==> config.mk <==
export PLATFORM = asap7
export DESIGN_NAME = uart_state_tx
export DESIGN_NICKNAME = d
export VERILOG_FILES = /design/src/rtl/uart_pkg.sv /design/src/rtl/uart_tx_byte.sv /design/src/rtl/uart_state_tx.sv
export SDC_FILE = /design/constraint.sdc
export NUM_CORES = 1
export LEC_CHECK = 0
export ABC_AREA = 1
export BUFFER_PORTS_ARGS = -buffer_cell BUFx2_ASAP7_75t_R
export CAP_MARGIN = 40
export CORE_MARGIN = 1
export CORE_UTILIZATION = 35
export CORNER = TC
export CTS_CLUSTER_SIZE = 8
export DETAILED_ROUTE_END_ITERATION = 8
export GPL_ROUTABILITY_DRIVEN = 0
export GPL_TIMING_DRIVEN = 0
export MAX_ROUTING_LAYER = M5
export PLACE_DENSITY = 0.56
export SLEW_MARGIN = 20
export SYNTH_ARGS = -nofsm -noshare
export SYNTH_HDL_FRONTEND = slang
export SYNTH_SLANG_ARGS = --single-unit
==> constraint.sdc <==
# times in ps, capacitances in fF
create_clock -name CLK -period 320 [get_ports CLK]
set_input_delay 64 -clock CLK [delete_from_list [all_inputs] [get_ports CLK]]
set_output_delay 64 -clock CLK [all_outputs]
set_load 5 [all_outputs]
==> src/rtl/uart_pkg.sv <==
// Shared definitions for the UART transmit path: byte-FSM state encoding,
// default bit timing and the frame sync byte.
package uart_pkg;

  typedef enum logic [1:0] {
    UART_IDLE  = 2'd0,
    UART_START = 2'd1,
    UART_DATA  = 2'd2,
    UART_STOP  = 2'd3
  } uart_state_e;

  // 100 MHz system clock / 9600 baud
  localparam int CLKS_PER_BIT_DEFAULT = 10417;

  // First byte of every state frame, lets the host resynchronise
  localparam logic [7:0] SYNC_BYTE_DEFAULT = 8'hA5;

endpackage

==> src/rtl/uart_tx_byte.sv <==
// Single-byte 8N1 transmitter (LSB first). Owns the bit timer and byte FSM.
// ready is high in IDLE and in the last cycle of the stop bit, so a go
// presented then chains the next start bit with no gap cycle.
module uart_tx_byte
  import uart_pkg::*;
#(
  parameter int CLKS_PER_BIT = CLKS_PER_BIT_DEFAULT
) (
  input  logic       CLK,
  input  logic       RESET,
  input  logic       go,
  input  logic [7:0] data,
  output logic       TX,
  output logic       ready
);

  localparam int CW = $clog2(CLKS_PER_BIT);
  localparam logic [CW-1:0] CNT_MAX = CW'(CLKS_PER_BIT - 1);

  uart_state_e   state_q, state_d;
  logic [CW-1:0] cnt_q, cnt_d;
  logic [2:0]    bit_q, bit_d;
  logic [7:0]    shift_q, shift_d;
  logic          tx_q, tx_d;

  assign TX    = tx_q;
  assign ready = (state_q == UART_IDLE) || ((state_q == UART_STOP) && (cnt_q == '0));

  // Control state: FSM, bit timer, bit index and the registered line driver
  always_ff @(posedge CLK or posedge RESET) begin
    if (RESET) begin
      state_q <= UART_IDLE;
      cnt_q   <= '0;
      bit_q   <= '0;
      tx_q    <= 1'b1;
    end else begin
      state_q <= state_d;
      cnt_q   <= cnt_d;
      bit_q   <= bit_d;
      tx_q    <= tx_d;
    end
  end

  // Byte shift register; data only, needs no reset
  always_ff @(posedge CLK) begin
    shift_q <= shift_d;
  end

  // Next-state logic: each bit lasts CNT_MAX+1 cycles of the down-counter
  always_comb begin
    state_d = state_q;
    cnt_d   = cnt_q;
    bit_d   = bit_q;
    shift_d = shift_q;
    tx_d    = tx_q;
    case (state_q)
      UART_IDLE: begin
        tx_d = 1'b1;
        if (go) begin
          state_d = UART_START;
          cnt_d   = CNT_MAX;
          shift_d = data;
          tx_d    = 1'b0;
        end
      end
      UART_START: begin
        if (cnt_q == '0) begin
          state_d = UART_DATA;
          cnt_d   = CNT_MAX;
          bit_d   = 3'd0;
          tx_d    = shift_q[0];
        end else begin
          cnt_d = cnt_q - 1'b1;
        end
      end
      UART_DATA: begin
        if (cnt_q == '0) begin
          cnt_d   = CNT_MAX;
          bit_d   = bit_q + 3'd1;   // wraps 7 -> 0 on the way into STOP
          shift_d = {1'b0, shift_q[7:1]};
          if (bit_q == 3'd7) begin
            state_d = UART_STOP;
            tx_d    = 1'b1;
          end else begin
            tx_d = shift_q[1];
          end
        end else begin
          cnt_d = cnt_q - 1'b1;
        end
      end
      UART_STOP: begin
        if (cnt_q == '0) begin
          if (go) begin
            state_d = UART_START;
            cnt_d   = CNT_MAX;
            shift_d = data;
            tx_d    = 1'b0;
          end else begin
            state_d = UART_IDLE;
            tx_d    = 1'b1;
          end
        end else begin
          cnt_d = cnt_q - 1'b1;
        end
      end
      default: begin
        state_d = UART_IDLE;
        tx_d    = 1'b1;
      end
    endcase
  end

endmodule

==> src/rtl/uart_state_tx.sv <==
// Game-state frame transmitter: sends SYNC_BYTE then the 32-bit state word
// MSB byte first over an 8N1 line. Optional trailing XOR checksum byte is
// enabled by defining UART_STATE_TX_CHECKSUM_EN.
module uart_state_tx
  import uart_pkg::*;
#(
  parameter int         CLKS_PER_BIT = CLKS_PER_BIT_DEFAULT,
  parameter logic [7:0] SYNC_BYTE    = SYNC_BYTE_DEFAULT
) (
  input  logic        CLK,
  input  logic        RESET,
  input  logic        send,
  input  logic [31:0] state,
  output logic        TX,
  output logic        busy,
  output logic        done
);

`ifdef UART_STATE_TX_CHECKSUM_EN
  localparam int NBYTES = 6;
`else
  localparam int NBYTES = 5;
`endif
  localparam logic [2:0] LAST_IDX = 3'(NBYTES - 1);

  logic        busy_q, busy_d;
  logic        done_q, done_d;
  logic [2:0]  idx_q, idx_d;
  logic [31:0] shadow_q, shadow_d;
  logic        go;
  logic [7:0]  go_data;
  logic        ready;
  logic [2:0]  idx_nxt;

  // Byte to transmit at a given frame position
  function automatic logic [7:0] frame_byte(input logic [2:0] idx, input logic [31:0] w);
    logic [7:0] b;
    case (idx)
      3'd1:    b = w[31:24];
      3'd2:    b = w[23:16];
      3'd3:    b = w[15:8];
      3'd4:    b = w[7:0];
`ifdef UART_STATE_TX_CHECKSUM_EN
      3'd5:    b = w[31:24] ^ w[23:16] ^ w[15:8] ^ w[7:0];
`endif
      default: b = SYNC_BYTE;
    endcase
    return b;
  endfunction

  assign busy    = busy_q;
  assign done    = done_q;
  assign idx_nxt = idx_q + 3'd1;

  uart_tx_byte #(
    .CLKS_PER_BIT(CLKS_PER_BIT)
  ) u_byte (
    .CLK  (CLK),
    .RESET(RESET),
    .go   (go),
    .data (go_data),
    .TX   (TX),
    .ready(ready)
  );

  // Frame control registers
  always_ff @(posedge CLK or posedge RESET) begin
    if (RESET) begin
      busy_q <= 1'b0;
      done_q <= 1'b0;
      idx_q  <= '0;
    end else begin
      busy_q <= busy_d;
      done_q <= done_d;
      idx_q  <= idx_d;
    end
  end

  // Shadow copy of the state word, frozen for the frame in flight
  always_ff @(posedge CLK) begin
    shadow_q <= shadow_d;
  end

  // Frame sequencing: accept when idle, chain bytes at each stop-bit end
  always_comb begin
    busy_d   = busy_q;
    done_d   = 1'b0;
    idx_d    = idx_q;
    shadow_d = shadow_q;
    go       = 1'b0;
    go_data  = SYNC_BYTE;
    if (!busy_q) begin
      if (send) begin
        go       = 1'b1;
        go_data  = SYNC_BYTE;
        shadow_d = state;
        busy_d   = 1'b1;
        idx_d    = 3'd0;
      end
    end else if (ready) begin
      if (idx_q == LAST_IDX) begin
        busy_d = 1'b0;
        done_d = 1'b1;
      end else begin
        go      = 1'b1;
        go_data = frame_byte(idx_nxt, shadow_q);
        idx_d   = idx_nxt;
      end
    end
  end

endmodule

## Word level (Yosys, flattened, before mapping)

Index checks and enable logic that the tools add are counted.

| word-level totals | value |
|---|---|
| bits in writable memories | 0 |
| latch bits | 0 |
| output and inout port bits | 3 |
| register bits | 65 |
| logic and storage cells | 84 |
| memories | 0 |
| ROM bits | 0 |

| operators by class | value |
|---|---|
| add/sub/neg operators | 3 |
| bitwise operators | 1 |
| multiplexer cells | 41 |
| div/mod/pow operators | 0 |
| magnitude comparators | 0 |
| multiply operators | 0 |
| equality and inequality tests | 16 |
| shift-type cells | 0 |
| reductions and logical operators | 14 |

Operators with widths:

| cell | number |
|---|---|
| 8-bit 2-to-1 mux | 6 |
| 14-bit 2-to-1 mux | 3 |
| 14-bit one-hot mux with 3 select lines | 1 |
| 8-bit one-hot mux with 4 select lines | 1 |
| 8-bit one-hot mux with 3 select lines | 1 |
| 3-bit 2-to-1 mux | 6 |
| 1-bit 2-to-1 mux | 15 |
| 14-bit logical NOT | 1 |
| 14-bit by 1-bit subtractor with 14-bit output (second input constant) | 1 |
| 3-bit AND reduction | 4 |
| 2-bit 2-to-1 mux | 5 |
| 3-bit == test (second input constant) | 3 |
| 2-bit by 1-bit != test with 1-bit output (second input constant) | 4 |
| 2-bit one-hot mux with 4 select lines | 1 |
| 3-bit by 1-bit adder with 3-bit output (second input constant) | 2 |
| 3-bit by 2-bit == test with 1-bit output (second input constant) | 2 |
| 2-bit != test (second input constant) | 3 |
| 3-bit one-hot mux with 2 select lines | 1 |
| 5-bit AND reduction | 1 |
| 2-bit == test (second input constant) | 2 |
| 1-bit one-hot mux with 4 select lines | 1 |
| 2-bit nonzero test | 2 |
| 3-bit by 1-bit == test with 1-bit output (second input constant) | 1 |
| 3-bit nonzero test | 1 |
| other kinds (7) | 7 |

## Depth between registers and ports, before layout

Gate-level depths: netlist of the first run.

| depth | value |
|---|---|
| word-level depth | 9 |
| gate-level depth with buffers | 10 |
| gate-level depth less buffers | 9 |

## Modules after synthesis

Synthesis of the first run repeated with hierarchy kept, for this count alone.

| second synthesis, totals | value |
|---|---|
| cell total of the unflattened synthesis | 417 |
| area total of the unflattened synthesis | 55.025 µm² |

By module, submodules not included:

| module | seq. area each (µm²) | area an instance (µm²) | cells each | instances |
|---|---|---|---|---|
| uart_state_tx | 11.227 | 28.591 | 214 | 1 |
| uart_tx_byte | 9.914 | 26.434 | 203 | 1 |

## Least setup slack after synthesis of the first run

No wires, ideal clock.

| path | value |
|---|---|
| path kind | reg2reg |
| from | reg u_byte.cnt_q[0] |
| to | reg u_byte.shift_q[4] |
| setup slack | -12.3 ps |
| library setup time | 21.1 ps |
| data arrival time | 311.2 ps |
| data required time | 298.9 ps |
| cell stages (with the launch flop) | 11 |
| path through | DFFASRHQNx1 NAND2x2 NOR2x2 NAND2x2 OAI21x1 NAND2x2 OAI21x1 OAI21x1 BUFx12f NAND2x2 OAI21x1 |

| on the way | value |
|---|---|
| longest elaborated chain between the ends | 8 |
| elaborated cells between the ends (all ways) | 13 |
| classes of those cells | 2 x eq/ne; 7 x mux; 4 x reduce/logical |

RTL lines:

| what | line | RTL |
|---|---|---|
| start: declaration | uart_tx_byte.sv:21 | `logic [CW-1:0] cnt_q, cnt_d;` |
| start signal: assignment | uart_tx_byte.sv:38 | `cnt_q <= cnt_d;` |
| 14-bit logical NOT (*) | uart_tx_byte.sv:27, uart_tx_byte.sv:77, uart_tx_byte.sv:92 |  |
| 1-bit logical AND | uart_tx_byte.sv:27 | `assign ready = (state_q == UART_IDLE) \|\| ((state_q == UART_STOP) && (cnt_q == '0));` |
| 1-bit logical OR | uart_tx_byte.sv:27 |  |
| 8-bit 2-to-1 mux / 1-bit 2-to-1 mux (equally long branches) | uart_state_tx.sv:100 | `end else if (ready) begin` |
| 8-bit 2-to-1 mux / 1-bit 2-to-1 mux (equally long branches) | uart_state_tx.sv:92 | `if (!busy_q) begin` |
| 8-bit 2-to-1 mux | uart_tx_byte.sv:59, uart_tx_byte.sv:93 |  |
| 8-bit 2-to-1 mux | uart_tx_byte.sv:92 | `if (cnt_q == '0) begin` |
| 8-bit one-hot mux with 3 select lines | uart_tx_byte.sv:56 | `case (state_q)` |
| end signal: assignment | uart_tx_byte.sv:46 | `shift_q <= shift_d;` |
| end: declaration | uart_tx_byte.sv:23 | `logic [7:0] shift_q, shift_d;` |

Mark *: on every way between the ends. The rest lies on a longest branch, timed or not. The select of a mux whose other input is x is not followed.
A chain may end at the register's enable or synchronous reset.

## Final worst setup path of the first run

| path | value |
|---|---|
| from | reg u_byte.cnt_q[2] |
| to | reg u_byte.shift_q[5] |

Same word-level chain as after synthesis.

==> results of run 1 <==
## placed cells by master (no fill, tap or decap), types with 2 or more instances in the layout
| cell | count |
|---|---|
| BUFx3 | 14 |
| NAND2x2 | 6 |
| XOR2x2 | 5 |
| BUFx2 | 50 |
| INVx2 | 4 |
| OAI22x1 | 2 |
| AOI22x1 | 6 |
| BUFx4f | 3 |
| AO21x1 | 45 |
| OR3x1 | 9 |
| INVx1 | 50 |
| DFFHQNx1 | 40 |
| TIEHIx1 | 25 |
| OR4x1 | 5 |
| BUFx4 | 10 |
| NOR2x2 | 3 |
| AND2x2 | 13 |
| BUFx6f | 2 |
| OAI21x1 | 27 |
| NAND2x1 | 21 |
| AO22x1 | 3 |
| BUFx24 | 2 |
| OA21x2 | 10 |
| NOR2x1 | 36 |
| AOI21x1 | 10 |
| DFFASRHQNx1 | 25 |
| NOR3x1 | 2 |
| AND3x1 | 26 |
## worst paths after layout
kind                       cells after the start  slack (ps)                           to
max                                           10          14  u_byte.shift_q[5]$_DFFE_PP_
min reg2reg                                    1          58  u_byte.bit_q[1]$_DFFE_PP0P_
max in group asynchronous                      2         176        u_byte.TX$_DFFE_PP1P_
min                                            2          19       shadow_q[19]$_DFFE_PP_
min in group asynchronous                      2          52               done$_DFF_PP0_
max reg2reg                                   10          14  u_byte.shift_q[5]$_DFFE_PP_
## layer usage
metal | vias up | track usage (%)
M1 | 1366 | -
M2 | 1826 | 14.1
M3 | 130 | 11.9
M4 | 19 | 2.77
M5 | 0 | 1.50
M6 | 0 | -
M7 | - | -
## worst max-delay path: cells and delay by family, from the launching register on
family          cells  cell delay [ps]
compound gates      4               83
buf+inv             1               38
simple gates        5              100
flops               1               70
## final cells by class
| type | instances | area [um^2] | share of cell area (%) |
|---|---|---|---|
| Multi-Input combinational cell | 236 | 24.2 | 40.8 |
| Sequential cell | 65 | 21.1 | 35.7 |
| Timing Repair Buffer | 51 | 3.99 | 6.74 |
| Tap cell | 86 | 2.51 | 4.23 |
| Inverter | 54 | 2.42 | 4.08 |
| Clock buffer | 15 | 2.35 | 3.96 |
| Buffer | 17 | 1.50 | 2.53 |
| Tie cell | 25 | 1.09 | 1.85 |
| Clock inverter | 1 | 0.0729 | 0.123 |
## timing repair
item,in CTS,in global routing
gates resized for setup,1,2
gates cloned,0,1
endpoints found under the setup margin,19,16
endpoints found under the hold margin,0,0
setup buffers,9,4
pin swaps,3,5
hold buffers,0,0
## kinds of logic (layout without fill, tap and decap cells)
kind of cell | count (synthesis) | count (layout) | synth area share [%]
other | 1 | 25 | 0.0888
and+or+nand+nor | 125 | 125 | 24.4
DFF | 65 | 65 | 42.9
buffers and inverters | 71 | 138 | 7.93
AOI/OAI and AO/OA | 106 | 106 | 23.1
xor gates and xnor gates | 5 | 5 | 1.63
## state kept, by name (all words and copies together) (netlist names)
signal / count
u_byte.cnt_q: 14
shadow_q: 32
u_byte.bit_q: 3
u_byte.shift_q: 8
busy: 1
u_byte.state_q: 2
idx_q: 3
u_byte.TX: 1
done: 1
## per-stage QoR
stage,setup TNS [ps],area [um^2],util [%]
2_1_floorplan,-41.0,50.3,-
3_3_place_gp,-522,55.5,40.4
3_5_place_dp,-566,55.5,40.4
4_1_cts,0,58.8,42.8
5_1_grt,0,59.3,43.2
6_report,0,59.3,43.2
## power breakdown
group | switching, uW | internal [uW]
Clock | 90.9 | 144
Sequential | 20.9 | 277
Combinational | 71.9 | 65.9
==> results.py, run 1 <==
metrics = {
    "yosys": {
        "synth-async-reset-ratio_pct": 38.5,
        "yosysWarnings": 1,
        "synth_ff_type": "DFFHQNx1",
        "yosys-top-cells-area": "DFFHQNx1 24%, DFFASRHQNx1 19%, AO21x1 8.0%",
        "yosys.area.top_type": "DFFHQNx1",
        "synth_top_area_share_pct": 23.7,
        "synth_seq_area_share_pct": 42.9,
        "synth_area_um2": 49.3,
        "yosys.cell_count.top_type": "INVx1",
        "syn-instance-count": 373,
        "synthTopCellsByCount": "50 x INVx1, 45 x AO21x1, 40 x DFFHQNx1, 36 x NOR2x1, 27 x OAI21x1",
        "ys_types": 33,
        "ys_ff_latch": 65,
        "avgSynthCellArea_um2": 0.132,
    },
    "worst_hold_path": {
        "worstHoldStart": "state[19]",
        "min-delay-path-class": "in -> reg",
    },
    "floorplan": {
        "dieArea_um2": 192,
        "die_w_um": 13.9,
        "die_h_um": 13.9,
        "rows": 43,
        "core-area_um2": 137,
        "initial_utilization_pct": 35.9,
        "ios": 38,
    },
    "sta": {
        "finalWorstSetupSlack_ps": 14.4,
        "hold_viol_final": 0,
        "rsz0062_at_grt": "no",
        "worstMarginPinSlew_ps": 222,
        "finalCriticalPeriod_ps": 306,
        "max_freq_mhz": 3270,
        "setup_viol": 0,
        "timing.hold.ws_ps": 19.3,
        "slew_headroom_pct": 30.5,
        "fin_skew_ps": 3.59,
        "finalCritPeriodShare_pct": 95.5,
        "maxSlewViolCount": 0,
    },
    "route": {
        "wl_per_cell_um": 1.69,
        "dr_wl_m4_um": 61,
        "via_count": 3341,
        "drt-pass1-iter-count": 3,
        "ant_nets": 0,
        "drtIter0Drc": 82,
        "wl_um": 930,
        "wl_m2_um": 399,
        "highest-signal-layer": "M5",
        "viasPerCell": 6.07,
        "drc": 0,
        "wl_m3_um": 449,
    },
    "clock_tree": {
        "cts_buffer_depth": 2,
        "h-tree-depth": 3,
        "clock_latency_ps": 63,
        "cts-root-buf": "BUFx4",
        "cts_inserted_buffers": 9,
        "cts_tree": "done",
        "path_clk_slew_ps": 23,
        "clock-sinks": 65,
    },
    "global_routing": {
        "grt_max_degree": 26,
        "grt_pass1_vias": 3147,
        "globalRouteOverflowTotal": 0,
        "grt_pass1_wl_um": 1520,
        "track_usage_pct": 8.06,
    },
    "critical_path": {
        "cp-start-kind": "flip-flop",
        "cp-end-kind": "flip-flop",
        "critPathMostFrequentCell": "OAI21x1",
        "crit_start": "u_byte.cnt_q[2]$_DFF_PP0_",
        "cpPeakStageDelay_ps": 70,
        "worstPathMaxFanout": 5,
        "cp.arrival_ps": 357,
        "crit_type": "reg -> reg",
        "r2r-start": "u_byte.cnt_q[2]$_DFF_PP0_",
        "path_cells": "NAND2x1 -> NOR2x2 -> NAND2x2 -> OAI21x1 -> NAND2x2 -> OAI21x1 -> OAI21x1 -> BUFx12 -> NAND2x2 -> OAI21x1",
        "worstPathRequired_ps": 371,
        "crit_slowest_cell": "DFFASRHQNx1",
    },
    "place": {
        "dp_slack_ps": -48.5,
        "portBuffers": 37,
        "hpwl_um": 682,
        "dp.cells": 520,
    },
    "layout": {
        "layout.nets": 494,
        "instances_no_fill": 550,
        "nFillCells": 734,
        "area_delta_synth_final_pct": 20.3,
        "drive_gt1_share_pct": 28.0,
        "diodes": 0,
    },
    "job": {
        "max_cap_viol_count": 0,
    },
    "power": {
        "power_uw": 670,
        "leakage_uw": 0.0533,
        "vdd_drop_max_uv": 3890,
        "p_per_area_mw_per_mm2": 11300,
    },
    "status": {
        "outcome": "completed",
    },
}
Note: power is estimated with default switching activity, not from simulation.
==> run 2: changes to the inputs <==
Settings changed: CORE_UTILIZATION 35 to 34, PLACE_DENSITY 0.56 to 0.55.
==> run 2 against run 1 <==
Compared with the run above:
- sequential share of layout area increased by 0.53 points
- final area decreased by 1.5%
- utilization decreased by 2.2 points
- non-clock buffer count decreased by 1
- largest cell class unchanged
- sequential power about the same
- hold slack improved by 1.5 ps
- critical path depth unchanged
==> results.py, run 2 (synthesis gave the netlist of run 1 again) <==
metrics = {
    "floorplan": {
        "initial_utilization_pct": 34.6,
        "rows": 44,
        "dieArea_um2": 197,
        "die_w_um": 14.0,
        "ios": 38,
        "core-area_um2": 142,
        "die_h_um": 14.0,
    },
    "critical_path": {
        "cp-start-kind": "flip-flop",
        "worstPathRequired_ps": 370,
        "cp-end-kind": "flip-flop",
        "crit_type": "reg -> reg",
        "reg2reg_depth": 10,
        "cp.arrival_ps": 357,
        "worstPathMaxFanout": 5,
    },
    "power": {
        "power_uw": 603,
        "vdd_drop_max_uv": 1920,
        "p_per_area_mw_per_mm2": 10300,
        "leakage_uw": 0.0516,
    },
    "layout": {
        "layout.nets": 493,
        "final_cell_area_um2": 58.4,
        "diodes": 0,
        "drive_gt1_share_pct": 27.9,
        "area_delta_synth_final_pct": 18.5,
        "layout_common_cells": "52 x BUFx2, 50 x INVx1, 45 x AO21x1, 40 x DFFHQNx1, 36 x NOR2x1",
        "regMostFlops": "shadow_q",
        "layout_commonest_cell": "BUFx2",
        "largest_reg_flops": 32,
        "reg_top3": "shadow_q (32), u_byte.cnt_q (14), u_byte.shift_q (8)",
    },
    "global_routing": {
        "grt_max_degree": 26,
        "grt_pass1_wl_um": 1500,
        "track_usage_pct": 7.99,
        "grt_pass1_vias": 3188,
        "globalRouteOverflowTotal": 0,
    },
    "route": {
        "drtIter0Drc": 61,
        "drc": 0,
        "wl_m3_um": 441,
        "via_count": 3272,
        "wl_m2_um": 406,
        "dr_wl_m4_um": 55,
        "wl_per_cell_um": 1.68,
        "drt-pass1-iter-count": 4,
        "highest-signal-layer": "M5",
        "wl_um": 923,
        "ant_nets": 0,
        "viasPerCell": 5.94,
    },
    "sta": {
        "hold_viol_final": 0,
        "finalWorstSetupSlack_ps": 12.8,
        "fin_skew_ps": 4.21,
        "max_freq_mhz": 3250,
        "rsz0062_at_grt": "no",
        "finalCriticalPeriod_ps": 307,
        "worstMarginPinSlew_ps": 221,
        "maxSlewViolCount": 0,
        "setup_viol": 0,
        "slew_headroom_pct": 31.0,
        "finalCritPeriodShare_pct": 96.0,
    },
    "worst_hold_path": {
        "hold_depth": 2,
        "min-delay-path-class": "in -> reg",
    },
    "clock_tree": {
        "path_clk_slew_ps": 22,
        "cts-root-buf": "BUFx4",
        "clock-sinks": 65,
        "clock_latency_ps": 63,
        "cts_buffer_depth": 2,
        "cts_inserted_buffers": 9,
        "h-tree-depth": 3,
        "cts_tree": "done",
        "cts_hold_buf": 0,
    },
    "place": {
        "portBuffers": 37,
        "dp_slack_ps": -48.4,
        "placed_area_um2": 55.6,
        "hpwl_um": 681,
    },
    "job": {
        "max_cap_viol_count": 0,
    },
    "status": {
        "outcome": "completed",
    },
}
run 2: cell count changes in the layout (fill, tap and decap cells not counted), sizes merged:
cell  before  now
BUF       83   81
INV       55   56
run 2: worst paths after layout:
kind | startpoint | to | slack (ps)
min in group asynchronous | RESET | done$_DFF_PP0_ | 49
setup reg to reg | u_byte.cnt_q[2]$_DFF_PP0_ | u_byte.shift_q[2]$_DFFE_PP_ | 13
hold reg to reg | u_byte.bit_q[1]$_DFFE_PP0P_ | u_byte.bit_q[1]$_DFFE_PP0P_ | 58
hold / removal | state[22] | shadow_q[22]$_DFFE_PP_ | 21
max in group asynchronous | RESET | u_byte.TX$_DFFE_PP1P_ | 176
setup / recovery | u_byte.cnt_q[2]$_DFF_PP0_ | u_byte.shift_q[2]$_DFFE_PP_ | 13
run 2: cell type report:
type                    instances  area, um^2
plain buffers                  17        1.53
clock buffers                  14        1.49
clock inverters                 2       0.146
fillers                       752        84.0
inverters                      54        2.42
multi-input cells             236        24.2
flip-flops and latches         65        21.1
well taps                      88        2.57
tie cells                      25        1.09
repair buffers                 50        3.83
run 2: metrics by stage:
stage	instances	TNS, ps	hold WS [ps]	util [%]
2_1_floorplan	397	-41.0	56.9	-
3_3_place_gp	522	-528	58.9	39.0
3_5_place_dp	522	-574	59.6	39.0
4_1_cts	546	0	18.6	40.7
5_1_grt	551	0	15.3	41.0
6_report	551	0	20.9	41.0
run 2: power by group:
group / total (uW) / switching [uW] / internal (uW)
Sequential: 298 / 20.8 / 277
Clock: 168 / 84.8 / 83.0
Combinational: 137 / 71.5 / 65.7
Total: 603 / 177 / 425
run 2: what timing repair did:
item | 4_1_cts | 5_1_grt
pin swaps | 3 | 3
setup buffers | 8 | 5
gates resized for setup | 1 | 1
setup endpoints to repair | 19 | 16
run 2: worst max-delay path: stages (launching register included):
cell and delay, ps:
DFFASRHQNx1 69, NAND2x1 29, NOR2x2 22, NAND2x2 22
OAI21x1 21, NAND2x2 22, OAI21x1 19, OAI21x1 33
BUFx3 30, NOR2x1 11, AOI21x1 13
run 2: metal layers:
layer | vias to the layer above | GRT usage [%]
M1 | 1364 | -
M2 | 1766 | 13.9
M3 | 118 | 11.8
M4 | 24 | 2.74
M5 | 0 | 1.51
M6 | 0 | -
M7 | - | -
==> run 3: changes to the inputs <==
Settings changed: BUFFER_PORTS_ARGS -buffer_cell BUFx2_ASAP7_75t_R to -buffer_cell BUFx4_ASAP7_75t_R, CAP_MARGIN 40 to 20.
==> run 3 against run 2 <==
Compared with the run above:
- final area is 2.1% higher
- clock-buffer cell count unchanged
- register-to-register slack gained 2 ps
- combinational power grew 4%
- utilization rose by 0.85 points
- non-clock buffer count is 1 higher
- clock skew fell by 0.65 ps
- wire length is the same
- largest cell class unchanged
==> results.py, run 3 (synthesis gave the netlist of run 1 again) <==
metrics = {
    "route": {
        "wl_per_cell_um": 1.67,
        "wl_um": 923,
        "viasPerCell": 6.01,
        "drtIter0Drc": 63,
        "drc": 0,
        "via_count": 3318,
        "ant_nets": 0,
        "drt-pass1-iter-count": 3,
    },
    "worst_hold_path": {
        "min-delay-path-class": "in -> reg",
    },
    "sta": {
        "fin_skew_ps": 3.57,
        "worstMarginPinSlew_ps": 216,
        "slew_headroom_pct": 32.6,
        "rsz0062_at_grt": "no",
        "max_freq_mhz": 3270,
        "finalWorstSetupSlack_ps": 14.5,
        "hold_viol_final": 0,
        "finalCritPeriodShare_pct": 95.5,
        "finalCriticalPeriod_ps": 305,
        "setup_viol": 0,
        "maxSlewViolCount": 0,
        "setup_tns_ps": 0,
        "timing.hold.ws_ps": 28.3,
    },
    "power": {
        "vdd_drop_max_uv": 2330,
        "power_uw": 610,
        "p_per_area_mw_per_mm2": 10200,
        "leakage_uw": 0.0539,
    },
    "critical_path": {
        "path_cells": "NAND2x1 -> NOR2x1 -> NAND2x1 -> OAI21x1 -> NAND2x2 -> OAI21x1 -> OAI21x1 -> BUFx3 -> NOR2x1 -> AOI21x1",
        "cp.arrival_ps": 356,
        "crit_slowest_cell": "DFFASRHQNx1",
        "worstPathRequired_ps": 370,
        "cp_num_buf_inv": 1,
        "cp-end-kind": "flip-flop",
        "critPathMostFrequentCell": "OAI21x1",
        "crit_type": "reg -> reg",
        "cpPeakStageDelay_ps": 78,
        "cp_top_family": "simple AND/OR/NAND/NOR gates",
        "worstPathMaxFanout": 5,
        "r2r_setup_slack_ps": 15,
        "cp-start-kind": "flip-flop",
    },
    "floorplan": {
        "ios": 38,
        "initial_utilization_pct": 34.6,
        "rows": 44,
        "die_w_um": 14.0,
        "core-area_um2": 142,
        "dieArea_um2": 197,
        "die_h_um": 14.0,
    },
    "global_routing": {
        "globalRouteOverflowTotal": 0,
        "grt_pass1_vias": 3100,
        "grt_max_degree": 26,
        "grt_pass1_wl_um": 1490,
        "track_usage_pct": 7.88,
    },
    "place": {
        "dp.cells": 522,
        "hpwl_um": 694,
        "dp_slack_ps": -48.1,
        "portBuffers": 37,
    },
    "clock_tree": {
        "path_clk_slew_ps": 21,
        "cts_tree": "done",
        "cts-root-buf": "BUFx4",
        "clock_latency_ps": 62,
        "clock-sinks": 65,
        "h-tree-depth": 3,
        "cts_buffer_depth": 2,
        "cts_inserted_buffers": 9,
    },
    "layout": {
        "reg_top3": "shadow_q (32), u_byte.cnt_q (14), u_byte.shift_q (8)",
        "largest_reg_flops": 32,
        "area_delta_synth_final_pct": 21.0,
        "layout.nets": 494,
        "instances_no_fill": 552,
        "diodes": 0,
        "regMostFlops": "shadow_q",
        "layout_common_cells": "50 x INVx1, 47 x BUFx4, 45 x AO21x1, 40 x DFFHQNx1, 36 x NOR2x1",
        "layout_commonest_cell": "INVx1",
        "drive_gt1_share_pct": 28.0,
    },
    "job": {
        "max_cap_viol_count": 0,
    },
    "status": {
        "outcome": "completed",
    },
}
## run 3: cell types whose count changed in the layout (fill, tap and decap cells not counted)
| cell | delta |
|---|---|
| BUFx4 | +37 |
| BUFx2 | -38 |
| BUFx4f | +1 |
| BUFx3 | +1 |
## run 3: final timing paths
check	to	startpoint	depth (start not counted)
min in group asynchronous	u_byte.cnt_q[4]$_DFF_PP0_	RESET	2
min	shadow_q[17]$_DFFE_PP_	state[17]	2
max in group asynchronous	u_byte.TX$_DFFE_PP1P_	RESET	2
min reg2reg	u_byte.bit_q[1]$_DFFE_PP0P_	u_byte.bit_q[1]$_DFFE_PP0P_	1
max	u_byte.shift_q[2]$_DFFE_PP_	u_byte.cnt_q[10]$_DFF_PP0_	10
max reg2reg	u_byte.shift_q[2]$_DFFE_PP_	u_byte.cnt_q[10]$_DFF_PP0_	10
## run 3: cell type report
class                   instances  area, um^2
multi-input cells             236        24.2
clock buffers                  14        1.53
well taps                      88        2.57
inverters                      54        2.42
clock inverters                 2       0.146
plain buffers                  17        1.53
repair buffers                 51        5.00
tie cells                      25        1.09
flip-flops and latches         65        21.1
fillers                       732        82.8
## run 3: power by group
group / internal, uW / total (uW) / switching, uW
Clock: 85.7 / 171 / 85.3
Combinational: 70.0 / 142 / 71.9
Sequential: 277 / 297 / 20.3
## run 3: metrics by stage
step / utilization [%] / cell area [um^2]
after floorplan: - / 50.3
after global placement: 39.8 / 56.7
after detailed placement: 39.8 / 56.7
after CTS: 41.4 / 59.0
after global routing: 41.9 / 59.6
final: 41.9 / 59.6
## run 3: routing by layer
metal	share of wire (%)	global-route usage, %	up-vias	wire length (um)
M1	-	-	1366	-
M2	42	13.4	1812	391
M3	49	11.8	110	451
M4	6.5	2.93	30	60
M5	2.3	1.42	0	21
M6	0	-	0	0
M7	0	-	-	0
## run 3: timing repair
item,4_1_cts,5_1_grt
pin swaps,3,3
setup endpoints to repair,19,17
setup buffers,7,7
hold buffers,0,0
resized for setup,1,1
